--- src/rtl/algorithm_range_src.sv ---
// Pull-driven list source: emits start, start+step, ... for count elements, then the
// all-ones nil marker, one registered response per consumer request.
module algorithm_range_src #(
  parameter int INT_N = 32
) (
  input  logic             clk,
  input  logic             rst_n,
  input  logic             args_valid,
  output logic             args_ready,
  input  logic [INT_N-1:0] start_in,
  input  logic [INT_N-1:0] step_in,
  input  logic [INT_N-1:0] count_in,
  input  logic             lst_req,
  output logic             lst_valid,
  output logic [INT_N-1:0] lst_data,
  output logic             busy,
  output logic             trunc
);

  typedef enum logic {IDLE, RUN} state_t;

  localparam logic [INT_N-1:0] NIL = '1;
  localparam logic [INT_N-1:0] ONE = INT_N'(1);

  state_t           state, state_nx;
  logic [INT_N-1:0] cur, step_r, remain;
  logic [INT_N-1:0] cur_nx, step_nx, remain_nx, data_nx;
  logic             valid_nx, trunc_nx;

  always_ff @(posedge clk) begin
    if (!rst_n) state <= IDLE;
    else        state <= state_nx;
  end

  always_ff @(posedge clk) begin
    if (!rst_n) begin
      cur       <= '0;
      step_r    <= '0;
      remain    <= '0;
      lst_valid <= 1'b0;
      lst_data  <= '0;
      trunc     <= 1'b0;
    end else begin
      cur       <= cur_nx;
      step_r    <= step_nx;
      remain    <= remain_nx;
      lst_valid <= valid_nx;
      lst_data  <= data_nx;
      trunc     <= trunc_nx;
    end
  end

  // Exhausted count takes priority over the reserved-value check, so a stream
  // that ends exactly on all-ones is a clean end rather than a truncation.
  always_comb begin
    state_nx  = state;
    cur_nx    = cur;
    step_nx   = step_r;
    remain_nx = remain;
    data_nx   = lst_data;
    valid_nx  = 1'b0;
    trunc_nx  = trunc;
    case (state)
      IDLE: begin
        if (args_valid) begin
          cur_nx    = start_in;
          step_nx   = step_in;
          remain_nx = count_in;
          trunc_nx  = 1'b0;
          state_nx  = RUN;
        end
      end
      RUN: begin
        if (lst_req) begin
          valid_nx = 1'b1;
          if (remain == '0) begin
            data_nx  = NIL;
            state_nx = IDLE;
          end else if (cur == NIL) begin
            data_nx  = NIL;
            trunc_nx = 1'b1;
            state_nx = IDLE;
          end else begin
            data_nx   = cur;
            cur_nx    = cur + step_r;
            remain_nx = remain - ONE;
          end
        end
      end
      default: state_nx = IDLE;
    endcase
  end

  assign args_ready = (state == IDLE);
  assign busy       = (state == RUN);

endmodule

--- config.mk ---
export PLATFORM = ihp-sg13g2
export DESIGN_NAME = algorithm_range_src
export DESIGN_NICKNAME = d
export VERILOG_FILES = /design/src/rtl/algorithm_range_src.sv
export SDC_FILE = /design/constraint.sdc
export NUM_CORES = 1
export LEC_CHECK = 0
export ABC_CLOCK_PERIOD_IN_PS = 3100
export BUFFER_PORTS_ARGS = -buffer_cell sg13g2_buf_2
export CAP_MARGIN = 20
export CELL_PAD_IN_SITES_DETAIL_PLACEMENT = 1
export CELL_PAD_IN_SITES_GLOBAL_PLACEMENT = 2
export CORE_MARGIN = 30
export CORE_UTILIZATION = 37
export CTS_CLUSTER_DIAMETER = 100
export DETAILED_ROUTE_END_ITERATION = 6
export HOLD_SLACK_MARGIN = 0.12
export PLACE_DENSITY = 0.86
export SLEW_MARGIN = 0
export SYNTH_ARGS = -nofsm -noshare
export SYNTH_HDL_FRONTEND = slang
export SYNTH_SLANG_ARGS = --single-unit
--- constraint.sdc ---
create_clock -name clk -period 3.1 [get_ports clk]
set_input_delay 0.31 -clock clk [delete_from_list [all_inputs] [get_ports clk]]
set_output_delay 0.31 -clock clk [all_outputs]
set_load 0.1 [all_outputs]
## Word level (Yosys, flattened, before mapping)

Index checks and enable logic that the tools add are counted.

- RAM bits: 0
- Latch bits: 0
- Output and inout port bits: 36
- Flip-flop bits (word level): 131
- Bits in read-only memories: 0
- Logic and storage cells: 45
- Memories: 0
- Input port bits: 100

- Div/mod/pow operators: 0
- $lt $le $gt $ge: 0
- Equal/unequal tests: 6
- Bitwise logic cells: 1
- Muxes and demuxes: 23
- $mul: 0
- Add/subtract/negate cells: 2
- Shift-type cells: 0
- Reduce and logical (&&, ||, !) cells: 6

Operators with widths:

| operator | count |
|---|---|
| $mux 32 | 10 |
| $pmux 32 s2 | 2 |
| $add 32x32->32 | 1 |
| $eq 32x32->1 const B | 1 |
| $logic_not 32->1 | 1 |
| $sub 32x1->32 const B | 1 |
| $mux 1 | 9 |
| $ne 2x2->1 const B | 4 |
| $reduce_and 4->1 | 2 |
| $reduce_and 2->1 | 3 |
| $pmux 1 s2 | 2 |
| $ne 2x1->1 const B | 1 |
| $not 1->1 | 1 |

## Logic depth before layout (Yosys ltp)

- Word-level depth: 5
- Gate-level depth with buffers: 21
- Gate-level depth less buffers: 14

## Worst setup path after synthesis

Ideal clock, no wire load.

- Path kind: register to register
- Start point: register remain[0]
- End point: register cur[14]
- Path slack: 0.677 ns
- Cell stages (with the launch flop): 22
- Arrival: 2.284 ns
- Required time: 2.961 ns
- Library setup time: 0.139 ns
- Cells stage by stage: dfrbpq_1 buf_4 or4_1 buf_4 nor4_2 and4_1 buf_2 and4_1 buf_2 nand3_1 or2_1 buf_4 nor4_2 buf_4 nor2_2 a21o_1 buf_4 buf_8 buf_8 a21oi_2 inv_1 a221oi_1

- Longest elaborated chain between the ends: 3

RTL lines:

| what | line | RTL |
|---|---|---|
| start, declared | 26 | `logic [INT_N-1:0] cur, step_r, remain;` |
| start signal, assigned | 46 | `remain <= remain_nx;` |
| $logic_not 32->1 | 76 | `if (remain == '0) begin` |
| $ne 2x2->1 (no source line) | - |  |
| $reduce_and 4->1 (no source line) | - |  |
| end signal, assigned | 44 | `cur <= cur_nx;` |
| end, declared | 26 |  |

Every way passes these cells.
A chain may end at the register's enable or synchronous reset.

## Worst setup path in the final report

- Start point: register remain[0]
- End point: register remain[7]

- Longest elaborated chain between the ends: 5
- Elaborated cells on any way between the ends: 8
- Classes of those cells: add/sub: 1; eq/ne: 1; mux: 4; reduce/logical: 2

RTL lines:

| what | line | RTL |
|---|---|---|
| $sub 32x1->32 | 86 | `remain_nx = remain - ONE;` |
| $mux 32 | 79 | `end else if (cur == NIL) begin` |
| $mux 32 | 76 |  |
| $mux 32 | 74 | `if (lst_req) begin` |
| $pmux 32 s2 | 63 | `case (state)` |

Parallel ways exist; a longest one is shown, timed or not. The select of a mux whose other input is x is not followed.

==> impl_metrics.toml <==
[critical_path]
timing.critical_path.slowest_cell_delay_ns = 0.31
reg2reg_from = "remain[0]$_SDFFE_PN0P_"
regToRegSetupSlack_ns = 0.33
worstPathCellList = "or4_1 > nor4_2 > and4_1 > and4_1 > nand3_1 > or2_1 > nor4_2 > nor2_2 > a21oi_2 > buf_8 > buf_4 > buf_1 > nor3_1 > o21ai_1 > a21oi_1"
end_kind = "flip-flop"
crit_family = "simple AND/OR/NAND/NOR gates"
crit_fanout = 8
worst_r2r_path_depth = 15
cp.required_ns = 3.34
r2r_end = "remain[7]$_SDFFE_PN0P_"
cp.depth = 15
critical_path_buf_inv_count = 3
start_kind = "flip-flop"
slowest_stage = "or4_1"
cp-endpoint = "remain[7]$_SDFFE_PN0P_"
arrival_ns = 3.02
path_class = "reg -> reg"
crit_start = "remain[0]$_SDFFE_PN0P_"

[synthesis]
synthTopCellsByArea = "dfrbpq_1 (42%), o21ai_1 (7.3%), a21oi_1 (6.8%)"
synth_cells = 1105
yosys_most_used_dff = "dfrbpq_1"
synth_compound_area_frac = 0.212
synth_mux_area_frac = 0.0118
synthSimpleGateAreaFrac = 0.242
ys_ff_latch = 131
syn_area_per_cell_um2 = 13.9
syn_area_um2 = 15400
ys_types = 33
synth_comb_area_leader = "simple AND/OR/NAND/NOR gates"
yosysWarnings = 1
yosys.area.top_type = "dfrbpq_1"
synth-seq-area-share = 0.417
synth_xor_area_frac = 0.0283
yosysTopAreaCellShare = 0.417

[timing]
drv_fanout = 1
tightest_slew_ns = 0.373
setup_tns_ns = 0
hold_viol = 0
setup_viol = 0
slew_viol_final = 0
max_freq_mhz = 360
fin_skew_ns = 0.00709
period_share = 0.895
period_needed_ns = 2.77
relSlewSlack = 0.851
rsz0062_at_grt = "false"

[clock_network]
cts_buffers = 49
cts_tree = "done"
cts_sinks = 131
clockBufferDepth = 3
clk_latency_ns = 0.37
htree_levels = 5
cts-root-buf = "buf_8"
clk_pin_slew_ns = 0.02
cts_repair_resize_count = 0

[global_route]
antenna_found_initial = 0
grt_pass1_wl_mm = 62.4
grt_usage = 0.0776
grt_max_degree = 17
overflow = 0
grt_pass1_vias = 9033

[flow_run]
drv_cap = 0

[routing]
via_per_inst = 5.77
dr.pass1.iters = 4
metal2_length_mm = 20.8
wl_metal4_um = 673
wl_per_cell_um = 28.2
wl_metal3_mm = 19.0
ant_nets = 0
drt_iter0_markers = 299
dr_total_vias = 8288
drc_errors = 0
routed_wl_mm = 40.5

[finish]
drive_above_1_share = 0.137
area_growth_pct = 25.4
fin_util = 0.473
n_antenna_cell = 0
fin_nets = 1535

[die]
rows = 53
initial_core_util = 0.377
die-area_um2 = 69600
tap_cells = 0
ios = 136
core_area_um2 = 40800
die_x_um = 264
die_h_um = 264

[placed_design]
routabilityCongestion = 0.520
port_buffers = 135
dp_hpwl_mm = 32.2

[pwr]
powerDensity_nw_per_um2 = 279
p_leak_nw = 1310
ir_drop_mv = 6.88

[status]
status = "finished, violations left"
violations = "max-fanout violations"

[hold_path]
min_path_type = "in -> reg"
## cells in the mapped netlist (19+ instances only)
cell and instances:
dfrbpq_1 131, nand2_1 128, nor3_1 68, a21oi_1 115, and2_1 32, inv_1 47, nand2b_1 19, nor2_1 93
buf_1 98, o21ai_1 124, a22oi_1 43, a221oi_1 25
## worst reg2reg max path: cells and delay by family, from the launching register on
kind | cells | stage delay [ns]
buffers and inverters | 3 | 0.42
flip-flops | 1 | 0.22
AND/OR/NAND/NOR | 9 | 1.71
AO/OA/AOI/OAI | 3 | 0.30
## final cells by class
type | instances | area (um2)
inverter | 47 | 256
fill | 2939 | 21500
multi-input combinational | 803 | 7590
tie | 131 | 951
timing repair buffer | 272 | 2540
clock buffer | 49 | 1500
sequential | 131 | 6420
clock inverter | 3 | 16.3
## stage by stage
stage	cells	area, um2	hold slack, ns	setup slack, ns	power (mW)
6_report	1436	19300	0.156	0.325	5.38
5_1_grt	1436	19300	0.129	0.0816	5.58
4_1_cts	1435	19300	0.124	0.340	5.40
3_5_place_dp	1352	17200	0.305	0.349	3.19
3_3_place_gp	1352	17200	0.296	0.462	3.17
2_1_floorplan	1235	16300	0.287	0.677	3.00
## how the worst min path moves through the flow
stage / endpoint / startpoint / cells after the start
finish: remain[31]$_SDFFE_PN0P_ / count_in[31] / 3
global placement: trunc$_SDFFE_PN0P_ / trunc$_SDFFE_PN0P_ / 2
floorplan: step_r[14]$_SDFFE_PN0P_ / step_r[14]$_SDFFE_PN0P_ / 2
detailed placement: step_r[31]$_SDFFE_PN0P_ / step_r[31]$_SDFFE_PN0P_ / 2
CTS: step_r[21]$_SDFFE_PN0P_ / step_in[21] / 3
global route: remain[31]$_SDFFE_PN0P_ / count_in[31] / 3
## routing by layer
metal	track usage	share of wire
Metal2	0.184	0.51
Metal3	0.131	0.47
Metal4	0.000497	0.017
Metal5	0	0
## cells in the final DEF (no fill, tap or decap), drive strengths merged, types with 14 or more instances in the layout
master	instances
buf	289
dfrbpq	131
tiehi	131
nand2	128
o21ai	124
a21oi	118
nor2	95
nor3	68
inv	50
a22oi	43
and2	32
dlygate4sd3	32
a221oi	25
nand2b	19
or2	18
nand3	17
a21o	17
nand4	15
xnor2	15
xor2	15
nor4	14
## power by group
group          internal, mW  switching [mW]  total (mW)
clock                  1.53           0.650        2.18
combinational         0.247           0.426       0.673
sequential             2.44          0.0860        2.52
## sequential cells by signal, summed over array words and instances (netlist names)
name / count
lst_valid: 1
lst_data: 32
remain: 32
busy: 1
trunc: 1
step_r: 32
cur: 32
## logic make-up after synthesis
| family | count (synthesis) |
|---|---|
| buffers and inverters | 170 |
| multiplexers | 10 |
| flip-flops | 131 |
| AND/OR/NAND/NOR | 436 |
| XOR/XNOR | 30 |
| AO/OA/AOI/OAI | 327 |
| other | 1 |
## timing repair
item                                   4_1_cts  5_1_grt
hold buffers                                31        1
setup buffers                                0        0
endpoints found under the hold margin       31        1
(Power assumes the default switching activity.)
